## src/rtl/float_mul_round.sv

```systemverilog
// Rounding/packing back end of a single-precision multiplier: a two-stage
// pipeline (normalise, then round-to-nearest-even and pack) with valid/ready flow control.
`timescale 1ns/1ps
module float_mul_round (
    input  logic        clk,
    input  logic        rst,
    input  logic        in_valid,
    output logic        in_ready,
    input  logic        in_sign,
    input  logic [9:0]  in_exp,
    input  logic [47:0] in_mant,
    input  logic        in_nan,
    input  logic        in_inf,
    input  logic        in_zero,
    output logic        out_valid,
    input  logic        out_ready,
    output logic [31:0] result,
    output logic        overflow,
    output logic        underflow,
    output logic        exception
);

    logic               w_adv;
    logic [23:0]        w_s1_m;
    logic               w_s1_g;
    logic               w_s1_s;
    logic signed [9:0]  w_s1_exp;

    logic               r_s1_valid;
    logic               r_s1_sign;
    logic signed [9:0]  r_s1_exp;
    logic [23:0]        r_s1_m;
    logic               r_s1_g;
    logic               r_s1_s;
    logic               r_s1_nan;
    logic               r_s1_inf;
    logic               r_s1_zero;

    logic               w_up;
    logic [24:0]        w_m_rnd;
    logic [22:0]        w_frac;
    logic signed [9:0]  w_exp_fin;
    logic [31:0]        w_res;
    logic               w_ovf;
    logic               w_unf;
    logic               w_exc;

    assign w_adv    = !out_valid || out_ready;
    assign in_ready = w_adv;

    // Product in [2,4) has its leading one at bit 47 and needs a one-place shift.
    always_comb begin
        if (in_mant[47]) begin
            w_s1_m   = in_mant[47:24];
            w_s1_g   = in_mant[23];
            w_s1_s   = |in_mant[22:0];
            w_s1_exp = $signed(in_exp) + 10'sd1;
        end else begin
            w_s1_m   = in_mant[46:23];
            w_s1_g   = in_mant[22];
            w_s1_s   = |in_mant[21:0];
            w_s1_exp = $signed(in_exp);
        end
    end

    always_ff @(posedge clk or posedge rst) begin
        if (rst) begin
            r_s1_valid <= 1'b0;
            r_s1_sign  <= 1'b0;
            r_s1_exp   <= '0;
            r_s1_m     <= '0;
            r_s1_g     <= 1'b0;
            r_s1_s     <= 1'b0;
            r_s1_nan   <= 1'b0;
            r_s1_inf   <= 1'b0;
            r_s1_zero  <= 1'b0;
        end else if (w_adv) begin
            r_s1_valid <= in_valid;
            if (in_valid) begin
                r_s1_sign <= in_sign;
                r_s1_exp  <= w_s1_exp;
                r_s1_m    <= w_s1_m;
                r_s1_g    <= w_s1_g;
                r_s1_s    <= w_s1_s;
                r_s1_nan  <= in_nan;
                r_s1_inf  <= in_inf;
                r_s1_zero <= in_zero;
            end
        end
    end

    assign w_up      = r_s1_g & (r_s1_s | r_s1_m[0]);
    assign w_m_rnd   = {1'b0, r_s1_m} + {24'h0, w_up};
    // A rounding carry renormalises by one place; the fraction then becomes zero.
    assign w_frac    = w_m_rnd[24] ? w_m_rnd[23:1] : w_m_rnd[22:0];
    assign w_exp_fin = r_s1_exp + (w_m_rnd[24] ? 10'sd1 : 10'sd0);

    always_comb begin
        w_res = {r_s1_sign, w_exp_fin[7:0], w_frac};
        w_ovf = 1'b0;
        w_unf = 1'b0;
        w_exc = 1'b0;
        if (r_s1_nan || (r_s1_inf && r_s1_zero)) begin
            w_res = 32'h7FC0_0000;
            w_exc = 1'b1;
        end else if (r_s1_inf) begin
            w_res = {r_s1_sign, 8'hFF, 23'h0};
            w_exc = 1'b1;
        end else if (r_s1_zero) begin
            w_res = {r_s1_sign, 31'h0};
        end else if (w_exp_fin >= 10'sd255) begin
            w_res = {r_s1_sign, 8'hFF, 23'h0};
            w_ovf = 1'b1;
        end else if (w_exp_fin <= 10'sd0) begin
            w_res = {r_s1_sign, 31'h0};
            w_unf = 1'b1;
        end
    end

    always_ff @(posedge clk or posedge rst) begin
        if (rst) begin
            out_valid <= 1'b0;
            result    <= 32'h0;
            overflow  <= 1'b0;
            underflow <= 1'b0;
            exception <= 1'b0;
        end else if (w_adv) begin
            out_valid <= r_s1_valid;
            if (r_s1_valid) begin
                result    <= w_res;
                overflow  <= w_ovf;
                underflow <= w_unf;
                exception <= w_exc;
            end
        end
    end

endmodule

```

## config.mk

```make
export PLATFORM = asap7
export DESIGN_NAME = float_mul_round
export DESIGN_NICKNAME = d
export VERILOG_FILES = /design/src/rtl/float_mul_round.sv
export SDC_FILE = /design/constraint.sdc
export NUM_CORES = 1
export LEC_CHECK = 0
export BUFFER_PORTS_ARGS = -buffer_cell BUFx2_ASAP7_75t_R
export CORE_MARGIN = 1
export CORE_UTILIZATION = 45
export CORNER = TC
export CTS_BUF_LIST = BUFx8_ASAP7_75t_R
export DETAILED_ROUTE_END_ITERATION = 8
export PLACE_DENSITY = 0.68
export SLEW_MARGIN = 20
export SYNTH_ARGS = -nofsm -noshare
export SYNTH_HDL_FRONTEND = slang
export SYNTH_SLANG_ARGS = --single-unit
```

## constraint.sdc

```tcl
# times in ps, capacitances in fF
create_clock -name clk -period 1224 [get_ports clk]
set_clock_uncertainty 10 [all_clocks]
set_input_delay 0 -clock clk [delete_from_list [all_inputs] [get_ports clk]]
set_output_delay 0 -clock clk [all_outputs]
set_load 0.5 [all_outputs]
```

==> metrics.txt, run 1 <==
RSZ-0062 raised after global routing=no; FP Rows=45; DP Cell Count=between 700 and 800; Hold Path End=r_s1_exp[4]$_DFFE_PP0P_; most numerous cell in the Yosys netlist=DFFASRHQNx1; DRC errors left=0; GR Util M2=0.193; WL/cell=roughly 1.6 um; delay-heaviest family, CP=simple AND/OR/NAND/NOR gates; core footprint=approximately 150 sq um; startpoint class of the critical path=flip-flop; Top Ports=between 100 and 150; Vias=5440; I/O Buffers=between 100 and 150; flop-to-flop setup slack=about 690 ps; Synth cell types=32; Initial Utilization=0.456; number of max-cap violations=0; crit-path cells=OR5x1 > OR5x1 > OR3x1 > XNOR2x2 > OAI22x1 > NAND2x1 > AO32x2; Hold Crit Depth=4; CTS clock-pin slew for the worst setup and hold paths=roughly 16 ps; Routed WL=between 1 and 1.5 mm; final slew viol count=0; number of global-route vias before repair=a little over 5000; Yosys warnings=1; Final Non-Filler Cells=about 860; #FFs+latches synth=77; DRT Pass-1 Iters=3; Fillers=between 800 and 900; Die Wd=14.3 um; Final setup violation count=0; register area=slightly below 30 sq um; antenna diode count=0; Slew headroom=0.337; setup_tns=0 ps; Fmax=approximately 1.9 GHz; grt M4 use=0.0256; nets=830; GRT Total Usage=0.0832; fin util=0.604; area delta synth->final=32.2%; period utilization=0.433; Die Y=~14 um; most frequent CP cell=OR5x1; total CTS buffers=9; final hold vios=0; syn_area_per_cell=between 0.1 and 0.15 sq um; synth cell count leaders=77 x DFFASRHQNx1, 70 x INVx1, 50 x NAND2x1; H-tree Lvls=3; Critical Path AT=around 550 ps; Syn Inst Count=just under 500; pin count of the biggest net entering global routing=78; Data required, critical path=~1200 ps; CP endpoint kind=flip-flop; M3 Resource Use GR=0.156; worst skew pair latency=between 50 and 60 ps; Slowest-stage cell, CP=OR5x1; HP Class=in2reg; r2r worst-path depth=7; remaining antenna violation count=0; post-route minimum period=roughly 530 ps; die area=204 sq um; critical path class=reg2reg; crit path max fanout=22; GRT busiest layer=M2; CTS max path bufs=2; share of cells above drive strength 1=0.452; slowest stage delay, CP=84 ps; area post-placement=78.8 sq um; 1st-iter DRT viols=between 70 and 80; CP bufs+invs=0; TritonCTS clock tree=done; GRT Residual Overflow=0; sequential area share after synthesis=0.429; multi-input logic area=between 30 and 40 sq um; power density cells=2220 nW/um^2; Post-synth ARST share=1.00; worst vdd ir=about 650 uV; ranking of synthesized cells by area=DFFASRHQNx1 43%, NAND2x1 6.4%, AOI21x1 6.3%; cell area after synthesis=~70 sq um; CP Launch Point=r_s1_g$_DFFE_PP0P_; RePlAce Congestion=0.548; CTS sink cnt=77; status=complete, no violations; post-layout power=0.199 mW; largest area contributor in the netlist=DFFASRHQNx1; Root Driver=BUFx8; reg2reg end=result[10]$_DFFE_PP0P_; Slew @ Worst Pin=about 210 ps; Yosys top cell area share=0.429; hold path start=in_exp[4]; leakage=~65 nW; Main synth FF type=DFFASRHQNx1; worst r2r src=r_s1_g$_DFFE_PP0P_; drt via density=6.34; fin area=between 80 and 90 sq um; HPWL after DPL=slightly above 1 mm; first-pass GRT wire length=about 2.3 mm
-- worst max-delay path by stage --
stage	endpoint	slack, ps	cells after the start
6_report	result[10]$_DFFE_PP0P_	694	7
5_1_grt	result[9]$_DFFE_PP0P_	677	7
4_1_cts	result[13]$_DFFE_PP0P_	697	7
3_5_place_dp	result[13]$_DFFE_PP0P_	695	7
3_3_place_gp	result[14]$_DFFE_PP0P_	706	7
2_1_floorplan	result[0]$_DFFE_PP0P_	764	11
-- power breakdown --
part	switching (mW)	leakage, nW	internal, mW	total [mW]
combinational	0.0298	49.1	0.0333	0.0632
sequential	0.0134	13.4	0.0723	0.0858
clock	0.0244	2.38	0.0260	0.0504
-- kinds of logic after synthesis --
family,synth area share
compound gates,0.250
buf+inv,0.0860
simple gates,0.194
xor+xnor,0.0401
flops,0.429
other cells,0.000643
-- layer usage --
layer	up-vias	part of all wire	routed length [um]
M1	2166	-	-
M2	2924	0.40	543
M3	296	0.47	640
M4	54	0.092	126
M5	0	0.040	54
M6	0	0	0
M7	-	0	0
-- worst register-to-register path, stage delays in order (launching register included) --
cell         delay (ps)
DFFASRHQNx1          82
OR5x1                69
OR5x1                85
OR3x1                74
XNOR2x2              48
OAI22x1              27
NAND2x1              65
AO32x2               49
-- area by class of cell --
type	instances	share of cell area
clock inverters	6	0.00341
repair buffers	224	0.187
clock buffers	9	0.0175
multi-input cells	305	0.366
tie cells	77	0.0375
flip-flops and latches	77	0.325
well taps	90	0.0292
inverters	70	0.0342
-- placed cells by master, fill, tap and decap left out, types with 2 or more instances in the layout --
master	synthesis	layout
AND2x2	13	13
AND3x1	22	22
AND5x1	2	2
AO21x1	10	10
AO32x1	6	6
AO32x2	19	19
AOI21x1	37	37
BUFx16f	0	2
BUFx2	27	220
BUFx3	1	2
BUFx8	0	9
DFFASRHQNx1	77	77
INVx1	70	73
INVx2	0	2
NAND2x1	50	50
NOR2x1	10	10
OA211x2	27	27
OA21x2	21	21
OA222x2	4	4
OAI21x1	14	14
OAI22x1	3	3
OR2x2	9	9
OR3x1	15	15
OR4x1	16	16
OR5x1	4	4
TIEHIx1	1	77
XNOR2x2	6	6
XOR2x2	11	11
-- state kept, by name (all words and copies together), names as in the netlist --
signal / flops
result: 32
out_valid: 1
r_s1_zero: 1
r_s1_nan: 1
r_s1_valid: 1
r_s1_inf: 1
r_s1_sign: 1
r_s1_m: 24
r_s1_s: 1
r_s1_exp: 10
r_s1_g: 1
overflow: 1
exception: 1
underflow: 1
-- what timing repair did --
action,CTS,global route
gates resized for setup,0,0
hold buffers,114,4
endpoints found under the hold margin,42,78
setup buffers,0,0
setup endpoints to repair,0,0
-- through the flow --
step | worst slack [ps] | hold slack (ps)
4_1_cts | 697 | 0.248
3_5_place_dp | 695 | 14.6
5_1_grt | 677 | 2.28
3_3_place_gp | 706 | 14.2
2_1_floorplan | 764 | -4.13
6_report | 694 | 2.76
No activity file was read; power rests on OpenSTA's default activity.
==> run 2, diff against run 1 <==
==> constraint.sdc (replaced) <==
# times in ps, capacitances in fF
create_clock -name clk -period 500 [get_ports clk]
set_clock_uncertainty 10 [all_clocks]
set_input_delay 0 -clock clk [delete_from_list [all_inputs] [get_ports clk]]
set_output_delay 0 -clock clk [all_outputs]
set_load 0.5 [all_outputs]
==> run 2 against run 1 <==
Against the previous run: register-to-register slack got worse by 670 ps; clock-buffer cell count increased by 4; cell area increased by 0.29%; die area unchanged; combinational power increased by 150%; setup slack got worse by 670 ps; critical path depth increased by 1; largest cell class unchanged; first-iteration DRC count increased by 36%; final cell count increased by 0.23%; via count increased by 2.4%.
==> metrics.txt, run 2 (synthesis results as in run 1) <==
biggest regs=result: 32 flops, r_s1_m: 24 flops, r_s1_exp: 10 flops (unchanged); CTS clock-pin slew for the worst setup and hold paths=16 ps (about the same); HPWL after DPL=1.06 mm (was 1.02 mm); post-route worst setup slack=24.6 ps (was 694 ps); setup_tns=0 ps (unchanged); Slew headroom=0.326 (was 0.337); TritonCTS clock tree=done (unchanged); DRC errors left=0 (unchanged); GRT Residual Overflow=0 (unchanged); Top Ports=103 (unchanged); worst skew pair latency=54 ps (was 53 ps); core footprint=149 sq um (unchanged); startpoint class of the critical path=flip-flop (unchanged); final slew viol count=0 (unchanged); most frequent cells in the layout=217 x BUFx2, 77 x DFFASRHQNx1, 77 x TIEHIx1, 69 x INVx1, 50 x NAND2x1 (was 220 x BUFx2, 77 x DFFASRHQNx1, 77 x TIEHIx1, 73 x INVx1, 50 x NAND2x1); nets=831 (was 830); post-layout power=0.518 mW (was 0.199 mW); 1st-iter DRT viols=99 (was 73); crit path max fanout=22 (unchanged); hold path start=in_exp[8] (was in_exp[4]); post-place setup slack=27.6 ps (was 695 ps); H-tree Lvls=3 (unchanged); power density cells=5740 nW/um^2 (was 2220 nW/um^2); flop-to-flop setup slack=25 ps (was 694 ps); share of cells above drive strength 1=0.458 (was 0.452); CP endpoint kind=flip-flop (unchanged); Routed WL=1.43 mm (was 1.37 mm); RePlAce Congestion=0.547 (was 0.548); CTS sink cnt=77 (unchanged); DRT Pass-1 Iters=4 (was 3); drt via density=6.48 (was 6.34); die area=204 sq um (unchanged); WL/cell=1.66 um (was 1.59 um); most common cell after layout, fill and taps aside=BUFx2 (unchanged); first-pass GRT wire length=2.32 mm (was 2.28 mm); Root Driver=BUFx8 (unchanged); worst vdd ir=2040 uV (was 652 uV); I/O Buffers=102 (unchanged); Fmax=2.10 GHz (was 1.89 GHz); Hold Path End=r_s1_exp[8]$_DFFE_PP0P_ (was r_s1_exp[4]$_DFFE_PP0P_); worst hold slack=2.00 ps (was 2.76 ps); status=complete, no violations (unchanged); area delta synth->final=32.6% (was 32.2%); antenna diode count=0 (unchanged); reg2reg end=result[7]$_DFFE_PP0P_ (was result[10]$_DFFE_PP0P_); Vias=5571 (was 5440); Die Y=14.3 um (unchanged); setup repair bufs after CTS=0 (unchanged); RSZ-0062 raised after global routing=no (unchanged); r2r worst-path depth=8 (was 7); remaining antenna violation count=0 (unchanged); number of global-route vias before repair=4964 (was 5033); CTS max path bufs=2 (unchanged); number of max-cap violations=0 (unchanged); Final setup violation count=0 (unchanged); Slew @ Worst Pin=216 ps (was 212 ps); leakage=65.5 nW (was 64.9 nW); worst r2r src=r_s1_m[1]$_DFFE_PP0P_ (was r_s1_g$_DFFE_PP0P_); FP Rows=45 (unchanged); area post-placement=79.3 sq um (was 78.8 sq um); HP Class=in2reg (unchanged); final hold vios=0 (unchanged); Data required, critical path=524 ps (was 1248 ps); Die Wd=14.3 um (unchanged); Initial Utilization=0.456 (unchanged); fin area=90.2 sq um (was 89.9 sq um); Hold Crit Depth=4 (unchanged); max reg flops=32 (unchanged); Critical Path AT=499 ps (was 553 ps); largest reg by FF count=result (unchanged); GRT Total Usage=0.0858 (was 0.0832); pin count of the biggest net entering global routing=53 (was 78); critical path class=reg2reg (unchanged); post-route minimum period=475 ps (was 530 ps); period utilization=0.951 (was 0.433); total CTS buffers=9 (unchanged)
## run 2: cell type report
cell class	count	area, sq um
clock buffer	13	2.27
clock inverter	3	0.204
fill	822	58.8
inverter	70	3.08
multi-input combinational	305	32.9
sequential	77	29.2
tap	90	2.62
tie	77	3.37
timing repair buffer	225	16.5
## run 2: how the worst max path moves through the flow
stage	cells past startpoint	startpoint	to	slack [ps]
after floorplan	11	r_s1_m[1]$_DFFE_PP0P_	result[0]$_DFFE_PP0P_	40
final	8	r_s1_m[1]$_DFFE_PP0P_	result[7]$_DFFE_PP0P_	25
after detailed placement	8	r_s1_m[1]$_DFFE_PP0P_	result[11]$_DFFE_PP0P_	28
after global placement	8	r_s1_m[1]$_DFFE_PP0P_	result[14]$_DFFE_PP0P_	36
after global routing	8	r_s1_m[2]$_DFFE_PP0P_	result[7]$_DFFE_PP0P_	11
after CTS	8	r_s1_m[1]$_DFFE_PP0P_	result[4]$_DFFE_PP0P_	28
## run 2: report_power, final
part / internal (mW) / switching (mW) / total, mW
Clock: 0.0896 / 0.0634 / 0.153
Sequential: 0.177 / 0.0315 / 0.208
Combinational: 0.0809 / 0.0751 / 0.156
Total: 0.348 / 0.170 / 0.518
## run 2: worst max-delay path, stage by stage, from the launching register on
cell	delay (ps)
DFFASRHQNx1	76
OR5x1	72
OR5x1	57
BUFx3	30
NOR3x1	27
AND4x1	46
AOI21x1	22
NAND2x1	67
AO32x2	46
## run 2: repair_timing
action / 4_1_cts / 5_1_grt
hold buffers: 115 / 0
endpoints found under the hold margin: 79 / 0
endpoints found under the setup margin: 0 / 0
gates resized for setup: 0 / 0
## run 2: per-stage QoR
step	cells	utilization
4_1_cts	860	0.605
3_3_place_gp	729	0.532
6_report	860	0.605
3_5_place_dp	729	0.532
2_1_floorplan	562	-
5_1_grt	860	0.605
## run 2: metal layers
layer  wire (um)  global-route usage  share of wire
M6             0                   0              0
M4           137              0.0281          0.096
M2           553               0.198           0.39
M5            47              0.0293          0.033
M7             0                   0              0
M3           691               0.165           0.48
==> run 3, diff against run 2 <==
--- a/config.mk
+++ b/config.mk
@@ -6,12 +6,14 @@
 export NUM_CORES = 1
 export LEC_CHECK = 0
 export BUFFER_PORTS_ARGS = -buffer_cell BUFx2_ASAP7_75t_R
+export CORE_ASPECT_RATIO = 1.5
 export CORE_MARGIN = 1
 export CORE_UTILIZATION = 45
 export CORNER = TC
 export CTS_BUF_LIST = BUFx8_ASAP7_75t_R
 export DETAILED_ROUTE_END_ITERATION = 8
 export PLACE_DENSITY = 0.68
+export RECOVER_POWER = 50
 export SLEW_MARGIN = 20
 export SYNTH_ARGS = -nofsm -noshare
 export SYNTH_HDL_FRONTEND = slang
==> run 3 against run 2 <==
Against the previous run: the run now ends with max-slew violations unresolved; combinational power is 3% lower; critical endpoint is now result[12]$_DFFE_PP0P_; highest routed layer unchanged; power is 2.0% lower; flip-flop and latch count stayed put; non-clock buffer count is 5 lower; critical path type unchanged; sequential power hardly changed; register-to-register slack hardly changed.
==> metrics.txt, run 3 (synthesis results as in run 1) <==
status=complete, but fails checks (was complete, no violations); failing checks=max-slew violations; final hold vios=0 (unchanged); Final setup violation count=0 (unchanged); biggest regs=result: 32 flops, r_s1_m: 24 flops, r_s1_exp: 10 flops (unchanged); final slew viol count=48 (was 0); pin count of the biggest net entering global routing=53 (unchanged); number of global-route vias before repair=5390 (was 4964); antenna diode count=0 (unchanged); max reg flops=32 (unchanged); critical path class=reg2reg (unchanged); 1st-iter DRT viols=126 (was 99); worst skew pair latency=54 ps (about the same); HPWL after DPL=1.05 mm (was 1.06 mm); M3 Routed Length=717 um (was 691 um); FP Rows=55 (was 45); remaining antenna violation count=0 (unchanged); CTS clock-pin slew for the worst setup and hold paths=16 ps (about the same); period utilization=0.949 (was 0.951); post-layout power=0.507 mW (was 0.518 mW); DP Cell Count=747 (was 729); fin util=0.608 (was 0.605); RePlAce Congestion=0.591 (was 0.547); largest reg by FF count=result (unchanged); DRT Pass-1 Iters=3 (was 4); total CTS buffers=9 (unchanged); share of cells above drive strength 1=0.452 (was 0.458); most frequent cells in the layout=215 x BUFx2, 77 x DFFASRHQNx1, 77 x TIEHIx1, 71 x INVx1, 50 x NAND2x1 (was 217 x BUFx2, 77 x DFFASRHQNx1, 77 x TIEHIx1, 69 x INVx1, 50 x NAND2x1); post-route minimum period=475 ps (about the same); Data required, critical path=524 ps (about the same); Slew headroom=-0.251 (was 0.326); Vias=5361 (was 5571); DRC errors left=0 (unchanged); CP endpoint kind=flip-flop (unchanged); HP Class=in2reg (unchanged); H-tree Lvls=3 (unchanged); Final Non-Filler Cells=875 (was 860); GRT Residual Overflow=0 (unchanged); WL/cell=1.56 um (was 1.66 um); Slew @ Worst Pin=400 ps (was 216 ps); GRT Total Usage=0.0848 (was 0.0858); area delta synth->final=32.7% (was 32.6%); Initial Utilization=0.458 (was 0.456); first-pass GRT wire length=2.33 mm (was 2.32 mm); most common cell after layout, fill and taps aside=BUFx2 (unchanged); Die Y=17.1 um (was 14.3 um); TritonCTS clock tree=done (unchanged); setup_tns=0 ps (unchanged); leakage=64.8 nW (was 65.5 nW); DRT M2 WL=482 um (was 553 um); M4 wire length=110 um (was 137 um); number of max-cap violations=0 (unchanged); drt via density=6.13 (was 6.48); crit path max fanout=22 (unchanged); Die Wd=12.0 um (was 14.3 um); worst vdd ir=2070 uV (was 2040 uV); startpoint class of the critical path=flip-flop (unchanged); RSZ-0062 raised after global routing=no (unchanged); CTS max path bufs=2 (unchanged); Critical Path AT=499 ps (about the same); Fmax=2.11 GHz (was 2.10 GHz); power density cells=5620 nW/um^2 (was 5740 nW/um^2); die area=205 sq um (was 204 sq um); I/O Buffers=102 (unchanged); Routed WL=1.37 mm (was 1.43 mm); Root Driver=BUFx8 (unchanged); core footprint=148 sq um (was 149 sq um); CTS sink cnt=77 (unchanged); Top Ports=103 (unchanged); nets=826 (was 831)
[run 3: changes by cell type in the layout (fill, tap and decap cells not counted), sizes merged]
cell / delta
INV: +1
BUF: -6
[run 3: critical path, cell delays in order (launching register included)]
cell         delay, ps
DFFASRHQNx1         75
OR5x1               71
OR5x1               57
BUFx3               30
NOR3x1              28
AND4x1              46
AOI21x1             21
NAND2x1             65
AO32x2              46
[run 3: final timing paths]
path / from / endpoint / slack (ps) / depth (start not counted)
setup / recovery: r_s1_m[1]$_DFFE_PP0P_ / result[12]$_DFFE_PP0P_ / 25 / 8
hold / removal: in_exp[8] / r_s1_exp[8]$_DFFE_PP0P_ / 1 / 4
setup reg to reg: r_s1_m[1]$_DFFE_PP0P_ / result[12]$_DFFE_PP0P_ / 25 / 8
hold reg to reg: result[31]$_DFFE_PP0P_ / result[31]$_DFFE_PP0P_ / 48 / 1
max in group asynchronous: rst / r_s1_m[12]$_DFFE_PP0P_ / 232 / 5
min in group asynchronous: rst / result[26]$_DFFE_PP0P_ / 63 / 4
[run 3: layout make-up]
class | instances | area [sq um]
inverters | 70 | 3.06
fillers | 860 | 58.1
multi-input cells | 305 | 32.9
repair buffers | 220 | 16.1
flip-flops and latches | 77 | 29.2
well taps | 110 | 3.21
clock inverters | 4 | 0.262
tie cells | 77 | 3.37
clock buffers | 12 | 2.10
[run 3: per-stage QoR]
stage / area, sq um / setup slack, ps / hold WS (ps)
after floorplan: 71.3 / 40.3 / -4.13
after global placement: 79.7 / 34.4 / 14.3
after detailed placement: 79.7 / 26.6 / 15.1
after CTS: 90.2 / 28.2 / 0.603
after global routing: 90.2 / 9.62 / 0.0589
final: 90.2 / 25.3 / 1.45
[run 3: where the power goes]
part / total, mW / leakage, nW / internal, mW / switching [mW]
sequential: 0.209 / 13.4 / 0.177 / 0.0316
clock: 0.146 / 3.12 / 0.0835 / 0.0625
combinational: 0.152 / 48.2 / 0.0787 / 0.0736
total: 0.507 / 64.8 / 0.339 / 0.168
[run 3: repair_timing]
| item | CTS | global route |
|---|---|---|
| hold buffers | 112 | 0 |
| setup buffers | 0 | 0 |
| endpoints found under the hold margin | 88 | 0 |
| gates resized for setup | 0 | 0 |
[run 3: layer usage]
layer | track usage | share of wire | up-vias
M7 | 0 | 0 | -
M6 | 0 | 0 | 0
M5 | 0.0306 | 0.040 | 0
M4 | 0.0274 | 0.081 | 57
M3 | 0.184 | 0.53 | 239
M2 | 0.171 | 0.35 | 2906
M1 | - | - | 2159
